## src/rtl/mem_arbiter_pkg.sv

```systemverilog
// Shared memory-unit definitions (function codes and widths from memory_unit.vh)
// plus the request payload type used by the pending slots.
`ifndef MEMORY_UNIT_VH
`define MEMORY_UNIT_VH
`define GET_CONTENTS      2'b01
`define SET_CONTENTS      2'b10
`define MEMORY_ADDR_WIDTH 12
`define MEMORY_DATA_WIDTH 36
`endif

package mem_arbiter_pkg;

   localparam int ADDR_W = `MEMORY_ADDR_WIDTH;
   localparam int DATA_W = `MEMORY_DATA_WIDTH;

   localparam logic [1:0] FUNC_GET = `GET_CONTENTS;
   localparam logic [1:0] FUNC_SET = `SET_CONTENTS;

   typedef struct packed {
      logic [1:0]        func;
      logic [ADDR_W-1:0] read_addr;
      logic [ADDR_W-1:0] write_addr;
      logic [DATA_W-1:0] write_data;
   } mem_req_t;

endpackage

```

## src/rtl/mem_req_slot.sv

```systemverilog
// One-deep pending request slot for a single requester, with a sticky overrun
// flag raised when a strobe arrives while the slot is still occupied.
module mem_req_slot
   import mem_arbiter_pkg::*;
(
   input  logic              clk,
   input  logic              rst,
   input  logic              execute_i,
   input  logic [1:0]        func_i,
   input  logic [ADDR_W-1:0] read_addr_i,
   input  logic [ADDR_W-1:0] write_addr_i,
   input  logic [DATA_W-1:0] write_data_i,
   input  logic              complete_i,
   output logic              valid_o,
   output logic [1:0]        func_o,
   output logic [ADDR_W-1:0] read_addr_o,
   output logic [ADDR_W-1:0] write_addr_o,
   output logic [DATA_W-1:0] write_data_o,
   output logic              overrun_o
);

   mem_req_t req_q, req_d;
   logic     valid_q, valid_d;
   logic     overrun_q, overrun_d;

   // A strobe on the completing edge reuses the slot instead of overrunning.
   always_comb begin
      // NOTE: every always_comb output gets a default first so no latch is inferred.
      valid_d   = valid_q & ~complete_i;
      req_d     = req_q;
      overrun_d = overrun_q;
      if (execute_i) begin
         if (!valid_q || complete_i) begin
            valid_d = 1'b1;
            req_d   = '{func: func_i, read_addr: read_addr_i,
                        write_addr: write_addr_i, write_data: write_data_i};
         end else begin
            overrun_d = 1'b1;
         end
      end
   end

   always_ff @(posedge clk) begin
      // NOTE: sequential state uses non-blocking assignments only.
      if (!rst) begin
         valid_q   <= 1'b0;
         overrun_q <= 1'b0;
      end else begin
         valid_q   <= valid_d;
         overrun_q <= overrun_d;
      end
      // NOTE: the payload is only ever read while valid_q is set, so it needs no reset.
      req_q <= req_d;
   end

   assign valid_o      = valid_q;
   assign func_o       = req_q.func;
   assign read_addr_o  = req_q.read_addr;
   assign write_addr_o = req_q.write_addr;
   assign write_data_o = req_q.write_data;
   assign overrun_o    = overrun_q;

endmodule

```

## src/rtl/mem_arbiter.sv

```systemverilog
// Two-port arbiter in front of a single-outstanding memory unit: alternating
// grants under contention, registered command outputs, one-cycle ready pulses.
module mem_arbiter
   import mem_arbiter_pkg::*;
#(
   parameter int FIRST_PRIO = 0
)(
   input  logic              clk,
   input  logic              rst,
   input  logic              p0_execute,
   input  logic [1:0]        p0_func,
   input  logic [ADDR_W-1:0] p0_read_addr,
   input  logic [ADDR_W-1:0] p0_write_addr,
   input  logic [DATA_W-1:0] p0_write_data,
   output logic              p0_ready,
   output logic [DATA_W-1:0] p0_read_data,
   output logic              p0_overrun,
   input  logic              p1_execute,
   input  logic [1:0]        p1_func,
   input  logic [ADDR_W-1:0] p1_read_addr,
   input  logic [ADDR_W-1:0] p1_write_addr,
   input  logic [DATA_W-1:0] p1_write_data,
   output logic              p1_ready,
   output logic [DATA_W-1:0] p1_read_data,
   output logic              p1_overrun,
   output logic              mem_execute,
   output logic [1:0]        mem_func,
   output logic [ADDR_W-1:0] read_addr,
   output logic [ADDR_W-1:0] write_addr,
   output logic [DATA_W-1:0] write_data,
   input  logic              mem_ready,
   input  logic [DATA_W-1:0] read_data
);

   typedef enum logic [1:0] {S_IDLE, S_ISSUE, S_WAIT} state_t;

   // Reset value of last-grant is the port that must NOT win the first contention.
   localparam logic LAST_RST = (FIRST_PRIO == 0) ? 1'b1 : 1'b0;

   state_t            state_q, state_d;
   logic              grant_q, grant_d;
   logic              last_q, last_d;
   logic              mem_execute_q, mem_execute_d;
   logic [1:0]        mem_func_q, mem_func_d;
   logic [ADDR_W-1:0] read_addr_q, read_addr_d;
   logic [ADDR_W-1:0] write_addr_q, write_addr_d;
   logic [DATA_W-1:0] write_data_q, write_data_d;
   logic              p0_ready_q, p0_ready_d, p1_ready_q, p1_ready_d;
   logic [DATA_W-1:0] p0_rdata_q, p0_rdata_d, p1_rdata_q, p1_rdata_d;

   logic [1:0]        slot_valid;
   logic [1:0]        slot_done;
   logic [1:0]        slot_ovr;
   logic [1:0]        slot_func  [2];
   logic [ADDR_W-1:0] slot_raddr [2];
   logic [ADDR_W-1:0] slot_waddr [2];
   logic [DATA_W-1:0] slot_wdata [2];
   logic              pick;
   logic              op_done;

   mem_req_slot u_slot0 (
      .clk(clk), .rst(rst), .execute_i(p0_execute), .func_i(p0_func),
      .read_addr_i(p0_read_addr), .write_addr_i(p0_write_addr),
      .write_data_i(p0_write_data), .complete_i(slot_done[0]),
      .valid_o(slot_valid[0]), .func_o(slot_func[0]), .read_addr_o(slot_raddr[0]),
      .write_addr_o(slot_waddr[0]), .write_data_o(slot_wdata[0]), .overrun_o(slot_ovr[0])
   );

   mem_req_slot u_slot1 (
      .clk(clk), .rst(rst), .execute_i(p1_execute), .func_i(p1_func),
      .read_addr_i(p1_read_addr), .write_addr_i(p1_write_addr),
      .write_data_i(p1_write_data), .complete_i(slot_done[1]),
      .valid_o(slot_valid[1]), .func_o(slot_func[1]), .read_addr_o(slot_raddr[1]),
      .write_addr_o(slot_waddr[1]), .write_data_o(slot_wdata[1]), .overrun_o(slot_ovr[1])
   );

   // ISSUE honours mem_ready just like WAIT, which covers a zero-wait memory.
   assign op_done   = (state_q != S_IDLE) && mem_ready;
   assign slot_done = {op_done & grant_q, op_done & ~grant_q};
   assign pick      = (slot_valid == 2'b11) ? ~last_q : slot_valid[1];

   always_comb begin
      state_d       = state_q;
      grant_d       = grant_q;
      last_d        = last_q;
      mem_execute_d = 1'b0;
      mem_func_d    = '0;
      read_addr_d   = read_addr_q;
      write_addr_d  = '0;
      write_data_d  = '0;
      p0_ready_d    = 1'b0;
      p1_ready_d    = 1'b0;
      p0_rdata_d    = p0_rdata_q;
      p1_rdata_d    = p1_rdata_q;
      case (state_q)
         S_IDLE: begin
            if (|slot_valid) begin
               grant_d       = pick;
               last_d        = pick;
               mem_execute_d = 1'b1;
               mem_func_d    = slot_func[pick];
               read_addr_d   = slot_raddr[pick];
               write_addr_d  = slot_waddr[pick];
               write_data_d  = slot_wdata[pick];
               state_d       = S_ISSUE;
            end
         end
         S_ISSUE, S_WAIT: begin
            if (mem_ready) begin
               if (grant_q) begin
                  p1_ready_d = 1'b1;
                  p1_rdata_d = read_data;
               end else begin
                  p0_ready_d = 1'b1;
                  p0_rdata_d = read_data;
               end
               state_d = S_IDLE;
            end else begin
               state_d = S_WAIT;
            end
         end
         default: state_d = S_IDLE;
      endcase
   end

   always_ff @(posedge clk) begin
      if (!rst) begin
         state_q       <= S_IDLE;
         grant_q       <= 1'b0;
         last_q        <= LAST_RST;
         mem_execute_q <= 1'b0;
         mem_func_q    <= '0;
         read_addr_q   <= '0;
         write_addr_q  <= '0;
         write_data_q  <= '0;
         p0_ready_q    <= 1'b0;
         p1_ready_q    <= 1'b0;
         p0_rdata_q    <= '0;
         p1_rdata_q    <= '0;
      end else begin
         state_q       <= state_d;
         grant_q       <= grant_d;
         last_q        <= last_d;
         mem_execute_q <= mem_execute_d;
         mem_func_q    <= mem_func_d;
         read_addr_q   <= read_addr_d;
         write_addr_q  <= write_addr_d;
         write_data_q  <= write_data_d;
         p0_ready_q    <= p0_ready_d;
         p1_ready_q    <= p1_ready_d;
         p0_rdata_q    <= p0_rdata_d;
         p1_rdata_q    <= p1_rdata_d;
      end
   end

   assign mem_execute  = mem_execute_q;
   assign mem_func     = mem_func_q;
   assign read_addr    = read_addr_q;
   assign write_addr   = write_addr_q;
   assign write_data   = write_data_q;
   assign p0_ready     = p0_ready_q;
   assign p1_ready     = p1_ready_q;
   assign p0_read_data = p0_rdata_q;
   assign p1_read_data = p1_rdata_q;
   assign p0_overrun   = slot_ovr[0];
   assign p1_overrun   = slot_ovr[1];

endmodule

```

## config.mk

```make
export PLATFORM = asap7
export DESIGN_NAME = mem_arbiter
export DESIGN_NICKNAME = d
export VERILOG_FILES = /design/src/rtl/mem_arbiter_pkg.sv /design/src/rtl/mem_req_slot.sv /design/src/rtl/mem_arbiter.sv
export SDC_FILE = /design/constraint.sdc
export NUM_CORES = 1
export LEC_CHECK = 0
export BUFFER_PORTS_ARGS = -buffer_cell BUFx2_ASAP7_75t_R
export CORE_ASPECT_RATIO = 0.9
export CORE_MARGIN = 2.5
export CORE_UTILIZATION = 55
export CORNER = TC
export DETAILED_ROUTE_END_ITERATION = 6
export PLACE_DENSITY = 0.83
export SLEW_MARGIN = 15
export SYNTH_ARGS = -nofsm -noshare
export SYNTH_HDL_FRONTEND = slang
export SYNTH_SLANG_ARGS = --single-unit
```

## constraint.sdc

```tcl
# times in ps, capacitances in fF
create_clock -name clk -period 606 [get_ports clk]
set_clock_uncertainty 15 [all_clocks]
set_input_delay 60.6 -clock clk [delete_from_list [all_inputs] [get_ports clk]]
set_output_delay 60.6 -clock clk [all_outputs]
set_load 5 [all_outputs]
```

After elaboration in Yosys (flattened, before gate mapping)

Index checks and enable logic that the tools add are counted.

Register bits: 269
Bits of input ports: 165
Output and inout bits: 139
Word-level logic and storage cells: 82

Magnitude comparators: 1
Eq/ne operators: 4
Multiplexer cells: 23
Bitwise logic cells: 11
Reduce and logical (&&, ||, !) cells: 19

Operators by type and width:

| operator           | count |
|---|---|
| $mux 36            | 3 |
| $mux 12            | 6 |
| $reduce_and 2->1   | 6 |
| $reduce_and 3->1   | 4 |
| $mux 2             | 5 |
| $mux 1             | 8 |
| $not 1->1          | 6 |
| $and 1x1->1        | 4 |
| $eq 2x2->1 const B | 2 |
| $pmux 2 s2         | 1 |
| $reduce_or 2->1    | 2 |
| $eq 2x1->1 const B | 1 |
| $ge 2x2->1 const B | 1 |
| $logic_not 1->1    | 2 |
| $logic_not 2->1    | 1 |
| $logic_or 1x1->1   | 2 |
| $ne 2x2->1 const B | 1 |
| $not 1->2          | 1 |
| $reduce_bool 2->1  | 1 |
| $logic_and 1x1->1  | 1 |

Longest topological paths before layout

Gate-level depths: netlist of run 1.

Depth after elaboration: 7
Depth in mapped cells: 6

By module

A second synthesis of run 1 with hierarchy kept.

Cell total of the unflattened synthesis: 1,229
Area, all modules: 158.995 um2

Modules (own cells, without submodules):

| module       | times used | cells an instance | area each (um2) | seq. area each (um2) |
|---|---|---|---|---|
| mem_arbiter  | 1          | 687               | 86.445          | 41.116 |
| mem_req_slot | 2          | 271               | 36.275          | 18.662 |

Worst setup path after synthesis of run 1

OpenSTA, ideal clock, no wires.

Kind: reg2reg
Start point: register state_q[0]
End point: register p0_rdata_q[17], in the netlist p0_read_data[17]
Library setup time: 20.1 ps
Arrival: 209.6 ps
Path slack: 361.3 ps
Cell stages (with the launch flop): 6
Cell sequence: DFFHQNx1 XOR2x2 BUFx3 BUFx3 AO21x1 OA211x2

Word-level cells in the longest chain between the ends: 3
Elaborated cells on any way between the ends: 4
Those cells by class: eq/ne: 2; reduce/logical: 2

RTL lines:

| element                                         | line               | text |
|---|---|---|
| from (decl)                                     | mem_arbiter.sv:40  | `state_t state_q, state_d;` |
| from (signal assigned)                          | mem_arbiter.sv:141 | `state_q <= state_d;` |
| $eq 2x1->1 / $eq 2x2->1 (equally long branches) | mem_arbiter.sv:95  | `case (state_q)` |
| $reduce_or 2->1 (*)                             | mem_arbiter.sv:95  |  |
| $reduce_and 3->1 (no source line) (*)           | -                  |  |
| to (signal assigned)                            | mem_arbiter.sv:151 | `p0_rdata_q <= p0_rdata_d;` |
| to (decl)                                       | mem_arbiter.sv:49  | `logic [DATA_W-1:0] p0_rdata_q, p0_rdata_d, p1_rdata_q, p1_rdata_d;` |

Mark *: on every way between the ends. The rest lies on a longest branch, timed or not.
A chain may end at the register's enable or synchronous reset.

Worst setup path in the final report of run 1

Start point: register u_slot1.valid_q, in the netlist u_slot1.valid_o
End point: register u_slot1.req_q (netlist bit u_slot1.read_addr_o[6])

Word-level cells in the longest chain between the ends: 3

RTL lines:

| element                           | line               | text |
|---|---|---|
| from (decl)                       | mem_req_slot.sv:23 | `logic valid_q, valid_d;` |
| from (signal assigned)            | mem_req_slot.sv:49 | `valid_q <= valid_d;` |
| $logic_not 1->1                   | mem_req_slot.sv:33 | `if (!valid_q \|\| complete_i) begin` |
| $logic_or 1x1->1                  | mem_req_slot.sv:33 |  |
| $reduce_and 2->1 (no source line) | -                  |  |
| to (signal assigned)              | mem_req_slot.sv:53 | `req_q <= req_d;` |
| to (decl)                         | mem_req_slot.sv:22 | `mem_req_t req_q, req_d;` |

Every way passes these cells.

==> metrics, run 1 <==
status=complete, no violations; Pwr Density=6380 nW/um^2; Buffers on Ports=303; setup bufs post-CTS=0; Final nets=1992; Ys Warns=1; fin. max-slew vios=0; share of cells above drive strength 1=53.2%; Final Hold Viols=0; Relative slew margins=19.1%; Leak=189 nW; clk slew on worst S/H paths=15 ps; Syn-to-layout area delta=37.7%; gr ovfl total=0; end-of-flow core utilization=77.1%; Initial Utilization=56.0%; Most used DFF post-synth=DFFHQNx1; CP startpoint kind=flip-flop; routed vias/inst=6.82; Filler cells=1140; Die Y=20.9 um; Bufs on Longest Clock Path=3; post-route minimum period=452 ps; Hold Path Class=in -> reg; per-cell routed wire length=2.32 um; RSZ-0062 raised after global routing=no; fin crit share=74.5%; M3 Routed Length=2120 um; Avg Synthesized Cell Area=0.138 um^2; Seq/Total Area, Yosys=50.8%; CTS tree=built; gr usage total=10.4%; DIE AREA=473 um^2; Core Region=276 um^2; worst vdd ir=2.20 mV; Worst-Skew Late Latency=103 ps; CTS root buffer=BUFx4; drt drc=0; crit-path max FO=62; width of the die=22.7 um; total of max-cap violations=0; initial DRC count=343; Setup crit end kind=flip-flop; final setup vio count=0; Cell Rows=58; M4 WL=677 um; WL M2=1440 um; final WL=4540 um; H-tree depth=1; vias in the first global route=11800; asr flop ratio synth=0%; Critical Path AT=526 ps; Fin Setup TNS=0 ps; First-pass DRT Iterations=4; Ant. Diodes=0; number of buffers created by CTS=31; vias=13300; Distinct cells, synth=25; # IOs=304; Post-Syn Area=154 um^2; antenna viol nets, final=0; required time worst endpoint=680 ps; Gate Count Post-Synth=1121; Final Wtd Congestion=0.554; first-pass GRT wire length=6370 um; worst slew pin tran=259 ps; Net Count, Synth=1286; Max Fclk=2210 MHz; #FFs+latches synth=269; CTS Sinks=269; hpwl dp=2670 um; Worst Setup Path Type=reg -> reg; largest net degree at the start of global routing=114
## cell usage after synthesis, types with 3 or more instances
| cell | instances | area share [%] |
|---|---|---|
| BUFx6f | 17 | 1.6 |
| DFFHQNx1 | 269 | 51 |
| AOI21x1 | 126 | 9.5 |
| AND2x2 | 16 | 0.91 |
| NOR2x1 | 7 | 0.40 |
| AOI211x1 | 12 | 1.4 |
| OA21x2 | 26 | 1.7 |
| OA211x2 | 122 | 9.2 |
| INVx1 | 193 | 5.5 |
| AO21x1 | 163 | 9.2 |
| BUFx4f | 3 | 0.23 |
| BUFx5 | 7 | 0.53 |
| BUFx2 | 49 | 2.3 |
| BUFx3 | 13 | 0.74 |
| NAND2x1 | 87 | 4.9 |
## through the flow
stage                     area, um^2  hold WS (ps)  std cells  setup WS [ps]  power (W)
final                            212          9.92       1957            154    0.00135
after global routing             212          3.54       1957            147    0.00139
after CTS                        201         -37.3       1811            175    0.00132
after detailed placement         172          52.7       1461            191   0.000904
after global placement           172          52.1       1461            196   0.000901
after floorplan                  154          49.8       1121            361   0.000854
## metal layers
layer  part of all wire (%)  track usage, %
M7                        0               0
M6                        0               0
M5                      6.7            4.32
M4                       15            5.33
M3                       47            20.1
M2                       32            21.4
## final cells by class
cell class	instances	area, um^2	area share (%)
Timing Repair Buffer	763	56.4	26.5
Inverter	194	8.50	4.00
Tap cell	116	3.38	1.59
Clock inverter	2	0.146	0.0686
Multi-Input combinational cell	568	58.9	27.7
Sequential cell	269	78.4	36.9
Clock buffer	45	6.71	3.16
## cell usage in the layout (no fill, tap or decap)
cell type,instances
BUFx4f,2
AO21x1,162
AOI211x1,12
AO21x2,1
INVx2,1
BUFx10,3
BUFx4,3
OA211x2,122
AOI21x1,126
NOR2x1,7
NAND2x1,87
INVx3,2
OR3x1,1
XOR2x2,1
AO31x2,1
BUFx8,28
AO32x1,1
INVx1,193
OAI21x1,1
NAND3x2,1
DFFHQNx1,269
AND3x1,2
BUFx24,1
AND2x2,16
NAND2x2,1
OA21x2,26
BUFx2,758
BUFx3,10
BUFx6f,3
## flip-flops by register name, indices dropped and copies added (netlist names)
signal and count:
p0_read_data 36, p1_read_data 36, u_slot0.write_data_o 36, u_slot1.write_data_o 36, write_data 36, read_addr 12
u_slot0.read_addr_o 12, u_slot0.write_addr_o 12, u_slot1.read_addr_o 12, u_slot1.write_addr_o 12, write_addr 12, mem_func 2
state_q 2, u_slot0.func_o 2, u_slot1.func_o 2, grant_q 1, last_q 1, mem_execute 1
p0_ready 1, p1_ready 1, u_slot0.overrun_o 1, u_slot0.valid_o 1, u_slot1.overrun_o 1, u_slot1.valid_o 1
## worst max-delay path, cell delays in order, from the launching register on
cell and delay, ps:
DFFHQNx1 99, AO31x2 95, AND2x2 136, AO21x1 45, BUFx2 20
## worst paths after layout
path                                        start                     end  slack, ps  depth (start not counted)
worst max-delay path              u_slot1.valid_o  u_slot1.read_addr_o[6]        154                          4
worst min-delay path                read_data[16]        p1_read_data[16]         10                          4
worst max register to register    u_slot1.valid_o  u_slot1.read_addr_o[6]        154                          4
worst min register to register  u_slot1.overrun_o       u_slot1.overrun_o         54                          2
## repair_timing
| action | CTS | global route |
|---|---|---|
| hold endpoints to repair | 204 | 103 |
| hold buffers | 303 | 145 |
| resized for setup | 0 | 0 |
## cell families (layout without fill, tap and decap cells)
| group | after synthesis | in the layout | synth area share (%) |
|---|---|---|---|
| xor gates and xnor gates | 1 | 1 | 0.104 |
| buffers and inverters | 284 | 1004 | 11.0 |
| AOI/OAI and AO/OA | 452 | 452 | 31.4 |
| DFF | 269 | 269 | 50.8 |
| and+or+nand+nor | 115 | 115 | 6.69 |
## where the power goes
| part | switching, W | total [W] | internal, W |
|---|---|---|---|
| clock | 0.000179 | 0.000385 | 0.000206 |
| combinational | 0.000159 | 0.000322 | 0.000162 |
| sequential | 0.0000391 | 0.000648 | 0.000608 |
| total | 0.000377 | 0.00135 | 0.000977 |
Power figures use the tool's default switching activity.
==> run 2, diff against run 1 <==
ABC_AREA = 1   (was unset)
PLACE_DENSITY = 0.8   (was 0.83)
clock period = 449 ps   (was 606 ps; I/O delays follow)
==> run 2 against run 1 <==
Net effect: non-clock buffer count up 109; final cell count up 21%; die area up 27%; register-to-register slack worse by 48 ps; worst hold slack worse by 0.59 ps; synthesized cell count up 27%; total power up 43%; count of clock-buffer cells in the layout up 11; critical path depth up 2; largest power group unchanged; utilization down 4.4 points; global-route usage down 0.42 points; sequential share of layout area down 7.8 points.
==> metrics, run 2 <==
status=complete, no violations (unchanged); vias in the first global route=14400 (was 11800); post-route minimum period=343 ps (was 452 ps); Max Fclk=2920 MHz (was 2210 MHz); Final nets=2383 (was 1992); Ant. Diodes=0 (unchanged); Die Y=23.5 um (was 20.9 um); gr ovfl total=0 (unchanged); crit-path max FO=37 (was 62); Commonest cells post-synth=INVx1 (271), DFFHQNx1 (269), OAI21x1 (212), NAND3x1 (196), NAND2x2 (120) (was DFFHQNx1 (269), INVx1 (193), AO21x1 (163), AOI21x1 (126), OA211x2 (122)); hpwl dp=3220 um (was 2670 um); first-pass GRT wire length=7780 um (was 6370 um); Final Wtd Congestion=0.524 (was 0.554); top cells by area, synth=DFFHQNx1 (37%), NAND3x1 (15%), OAI21x1 (12%), NAND2x2 (8.4%), INVx1 (5.7%) (was DFFHQNx1 (51%), AOI21x1 (9.5%), AO21x1 (9.2%), OA211x2 (9.2%), INVx1 (5.5%)); Relative slew margins=3.90% (was 19.1%); Pwr Density=7180 nW/um^2 (was 6380 nW/um^2); Syn-to-layout area delta=28.9% (was 37.7%); Core Region=371 um^2 (was 276 um^2); Cell Rows=67 (was 58); Distinct cells, synth=23 (was 25); fin. max-slew vios=0 (unchanged); final setup vio count=0 (unchanged); Setup crit end kind=flip-flop (unchanged); Bufs on Longest Clock Path=3 (unchanged); Net Count, Synth=1593 (was 1286); Final Hold Viols=0 (unchanged); Avg Synthesized Cell Area=0.147 um^2 (was 0.138 um^2); pre-CTS setup slack=135 ps (was 191 ps); Worst Setup Path Type=reg -> reg (unchanged); CTS tree=built (unchanged); Initial Utilization=56.4% (was 56.0%); initial DRC count=226 (was 343); DIE AREA=601 um^2 (was 473 um^2); commonest non-fill, non-tap cells in the layout=BUFx2 (858), DFFHQNx1 (269), INVx1 (268) (was BUFx2 (758), DFFHQNx1 (269), INVx1 (193)); Leak=227 nW (was 189 nW); drt drc=0 (unchanged); First-pass DRT Iterations=4 (unchanged); #FFs+latches synth=269 (unchanged); fin crit share=76.3% (was 74.5%); routed vias/inst=6.63 (was 6.82); required time worst endpoint=525 ps (was 680 ps); number of buffers created by CTS=34 (was 31); per-cell routed wire length=2.31 um (was 2.32 um); Ys Warns=1 (unchanged); # IOs=304 (unchanged); asr flop ratio synth=0% (unchanged); Gate Count Post-Synth=1428 (was 1121); power consumption=0.00194 W (was 0.00135 W); most common cell in the synthesized netlist=INVx1 (was DFFHQNx1); Hold Path Class=in -> reg (unchanged); share of cells above drive strength 1=48.0% (was 53.2%); most common cell after layout, fill and taps aside=BUFx2 (unchanged); Non-Filler Instances=2374 (was 1957); CTS root buffer=BUFx4 (unchanged); Post-Syn Area=209 um^2 (was 154 um^2); Fin Setup TNS=0 ps (unchanged); clk slew on worst S/H paths=15 ps (about the same); Synth area leader=DFFHQNx1 (unchanged); gr usage total=10.0% (was 10.4%); Critical Path AT=419 ps (was 526 ps); total of max-cap violations=0 (unchanged); Worst-Skew Late Latency=98 ps (was 103 ps); CP startpoint kind=flip-flop (unchanged); H-tree depth=2 (was 1); Buffers on Ports=303 (unchanged); antenna viol nets, final=0 (unchanged); width of the die=25.6 um (was 22.7 um); Most used DFF post-synth=DFFHQNx1 (unchanged); min setup slack post-route=106 ps (was 154 ps); post-placement cell area=222 um^2 (was 172 um^2); final WL=5480 um (was 4540 um); post-synth top area share=37.5% (was 50.8%); vias=15700 (was 13300); placed cells=1773 (was 1461); largest net degree at the start of global routing=75 (was 114); worst slew pin tran=308 ps (was 259 ps); worst vdd ir=2.63 mV (was 2.20 mV); final instance area=270 um^2 (was 212 um^2); RSZ-0062 raised after global routing=no (unchanged); Filler cells=1414 (was 1140); Seq/Total Area, Yosys=37.5% (was 50.8%); CTS Sinks=269 (unchanged)
## run 2: cell types whose count changed after synthesis, sizes merged, moves of 10 or more
cell and change:
BUF +28, NOR2 +45, AOI21 -36, AOI211 +40
INV +81, OA211 -122, NAND3 +195, AND2 -15
NAND2 +56, OA21 -10, OAI21 +211, AO21 -163
## run 2: cells by family after synthesis
kind of cell    after synthesis  share of synthesized area [%]
flops                       269                           37.5
compound gates              370                           22.0
buf+inv                     393                           13.8
simple gates                396                           26.8
## run 2: timing repair
| action | in CTS | in global routing |
|---|---|---|
| hold buffers | 370 | 173 |
| setup buffers | 0 | 0 |
| hold endpoints to repair | 199 | 79 |
| resized for setup | 0 | 0 |
## run 2: cell type report
cell class	count	area (um^2)	share of cell area (%)
sequential	269	78.4	29.1
timing repair buffer	872	65.1	24.1
inverter	275	12.2	4.53
multi-input combinational	766	102	37.8
clock inverter	2	0.146	0.0541
clock buffer	56	7.86	2.91
tap	134	3.91	1.45
## run 2: final timing paths
kind,start,end,slack [ps],depth (start not counted)
worst max-delay path,state_q[0],p1_read_data[12],106,6
worst min-delay path,p0_write_addr[9],u_slot0.write_addr_o[9],9,6
worst max register to register,state_q[0],p1_read_data[12],106,6
worst min register to register,u_slot1.write_data_o[12],write_data[12],37,1
## run 2: where the power goes
| group | total [W] | internal [W] | switching (W) |
|---|---|---|---|
| clock | 0.000581 | 0.000320 | 0.000261 |
| combinational | 0.000514 | 0.000203 | 0.000311 |
| sequential | 0.000841 | 0.000810 | 0.0000310 |
## run 2: routing by layer
metal | track usage [%] | routed length [um] | vias up
M3 | 20.6 | 2780 | 1014
M5 | 3.22 | 280 | 0
M2 | 20.2 | 1690 | 8388
M6 | 0 | 0 | 0
M7 | 0 | 0 | -
M4 | 4.62 | 734 | 224
M1 | - | - | 6113
## run 2: worst max-delay path, cell delays in order, from the launching register on
cell	delay, ps
DFFHQNx1	85
AOI211x1	34
BUFx3	66
NAND3x1	41
BUFx2	28
AOI21x1	9
BUFx2	25
## run 2: metrics by stage
| step | hold slack [ps] | utilization [%] |
|---|---|---|
| 2_1_floorplan | 37.0 | - |
| 3_5_place_dp | 39.0 | 59.8 |
| 6_report | 9.32 | 72.6 |
| 4_1_cts | -39.2 | 69.2 |
| 5_1_grt | 2.63 | 72.6 |
| 3_3_place_gp | 38.9 | 59.8 |
==> run 3, diff against run 2 <==
ABC_AREA = 0   (was 1)
CORE_UTILIZATION = 54   (was 55)
PLACE_DENSITY = 0.81   (was 0.8)
clock period = 345 ps   (was 449 ps; I/O delays follow)
==> run 3 against run 2 <==
Net effect: the flow now finishes with violations (negative hold slack); global-route usage is 0.52 points higher; sequential share of layout area is 5.0 points higher; die area is 20% lower; worst hold slack worse by 21 ps; utilization is 10 points higher.
==> metrics, run 3 (synthesis gave the netlist of run 1 again) <==
Hold-fix buffers, CTS=306 (was 370); Final Wtd Congestion=0.559 (was 0.524); Final Hold Viols=20 (was 0); worst vdd ir=4.63 mV (was 2.63 mV); antenna viol nets, final=0 (unchanged); Final nets=2231 (was 2383); total of max-cap violations=0 (unchanged); drt drc=0 (unchanged); status=finished, violations left (was complete, no violations); number of buffers created by CTS=31 (was 34); most common cell after layout, fill and taps aside=BUFx2 (unchanged); reg2reg end=write_data[12] (was p1_read_data[12]); CP peak stage delay=54 ps (was 85 ps); Setup crit end kind=flip-flop (unchanged); first-pass GRT wire length=6520 um (was 7780 um); Bufs on Longest Clock Path=3 (unchanged); CP startpoint kind=flip-flop (unchanged); R2R setup slack=24 ps (was 106 ps); commonest non-fill, non-tap cells in the layout=BUFx2 (987), DFFHQNx1 (269), INVx1 (193) (was BUFx2 (858), DFFHQNx1 (269), INVx1 (268)); Ant. Diodes=0 (unchanged); width of the die=22.8 um (was 25.6 um); vias=15200 (was 15700); final instance area=230 um^2 (was 270 um^2); per-cell routed wire length=2.51 um (was 2.31 um); WL M2=1630 um (was 1690 um); CP cell instances=BUFx3, NOR2x1, BUFx10, NAND2x1, OA211x2 (was AOI211x1, BUFx3, NAND3x1, BUFx2, AOI21x1, BUFx2); crit-path max FO=83 (was 37); Core Region=278 um^2 (was 371 um^2); DIE AREA=480 um^2 (was 601 um^2); largest net degree at the start of global routing=88 (was 75); failing checks=negative hold slack; worst slew pin tran=202 ps (was 308 ps); Worst Setup SP=u_slot1.valid_o (was state_q[0]); Worst Setup Path Type=reg -> reg (unchanged); min setup slack post-route=23.9 ps (was 106 ps); CTS tree=built (unchanged); hold_ws=-11.5 ps (was 9.32 ps); worst r2r src=u_slot1.valid_o (was state_q[0]); hpwl dp=2810 um (was 3220 um); final WL=5520 um (was 5480 um); slowest CP cell=DFFHQNx1 (unchanged); Pwr Density=10700 nW/um^2 (was 7180 nW/um^2); post-placement cell area=174 um^2 (was 222 um^2); Max Fclk=3110 MHz (was 2920 MHz); CTS Sinks=269 (unchanged); CTS root buffer=BUFx4 (unchanged); share of cells above drive strength 1=58.7% (was 48.0%); initial DRC count=333 (was 226); crit path capture=write_data[12] (was p1_read_data[12]); Leak=208 nW (was 227 nW); Register-to-Register Path Depth=5 (was 6); Cell Rows=58 (was 67); First-pass DRT Iterations=4 (unchanged); M4 WL=848 um (was 734 um); H-tree depth=1 (was 2); fin. max-slew vios=0 (unchanged); Syn-to-layout area delta=49.3% (was 28.9%); routed vias/inst=6.93 (was 6.63); clk slew on worst S/H paths=17 ps (was 15 ps); vias in the first global route=11700 (was 14400); fin crit share=93.1% (was 76.3%); Hold Path Class=in -> reg (unchanged); final setup vio count=0 (unchanged); M3 Routed Length=2690 um (was 2780 um); gr usage total=10.5% (was 10.0%); required time worst endpoint=417 ps (was 525 ps); Worst-Skew Late Latency=104 ps (was 98 ps); Fin Setup TNS=0 ps (unchanged); # IOs=304 (unchanged); Buffers on Ports=303 (unchanged); Relative slew margins=36.9% (was 3.90%); gr ovfl total=0 (unchanged); RSZ-0062 raised after global routing=no (unchanged); post-cts sizing count=0 (unchanged); setup bufs post-CTS=0 (unchanged); Critical Path AT=393 ps (was 419 ps); post-route minimum period=321 ps (was 343 ps); pre-CTS setup slack=69.1 ps (was 135 ps); Initial Utilization=55.5% (was 56.4%); Die Y=21.0 um (was 23.5 um)
[run 3: power by group]
part	internal (W)	switching [W]
logic	0.000322	0.000309
registers	0.00107	0.0000727
clock network	0.000365	0.000325
[run 3: layout make-up]
type	instances	area, um^2
multi-input cells	568	58.9
fillers	944	47.8
inverters	194	8.50
clock inverters	1	0.0729
flip-flops and latches	269	78.4
repair buffers	1002	74.2
well taps	116	3.38
clock buffers	50	6.94
[run 3: metrics by stage]
step / cells / power (W) / utilization, % / hold WS [ps]
CTS: 1833 / 0.00234 / 73.2 / -63.8
global route: 2200 / 0.00251 / 82.8 / -16.2
finish: 2200 / 0.00246 / 82.8 / -11.5
global placement: 1476 / 0.00159 / 62.7 / 44.3
detailed placement: 1476 / 0.00160 / 62.7 / 44.5
floorplan: 1121 / 0.00150 / - / 25.7
[run 3: per-layer routing]
layer	GRT usage [%]	vias to the layer above	part of all wire [%]
M7	0	-	0
M6	0	2	0.018
M5	4.05	4	6.2
M4	5.62	297	15
M3	20.3	1532	49
M2	21.6	7833	30
M1	-	5577	-
[run 3: worst max-delay path, delay by kind of cell, from the launching register on]
kind	cells	cell delay (ps)
compound gates	1	36
flops	1	54
simple gates	2	67
buf+inv	2	71
[run 3: how the worst min path moves through the flow]
stage                 startpoint                       end  cells after the start
2_1_floorplan          mem_ready                state_q[1]                      2
3_3_place_gp   p0_write_addr[11]  u_slot0.write_addr_o[11]                      2
3_5_place_dp   p0_write_data[11]  u_slot0.write_data_o[11]                      2
4_1_cts        p1_write_data[26]  u_slot1.write_data_o[26]                      2
5_1_grt         p1_read_addr[10]   u_slot1.read_addr_o[10]                      5
6_report       p1_write_data[23]  u_slot1.write_data_o[23]                      5
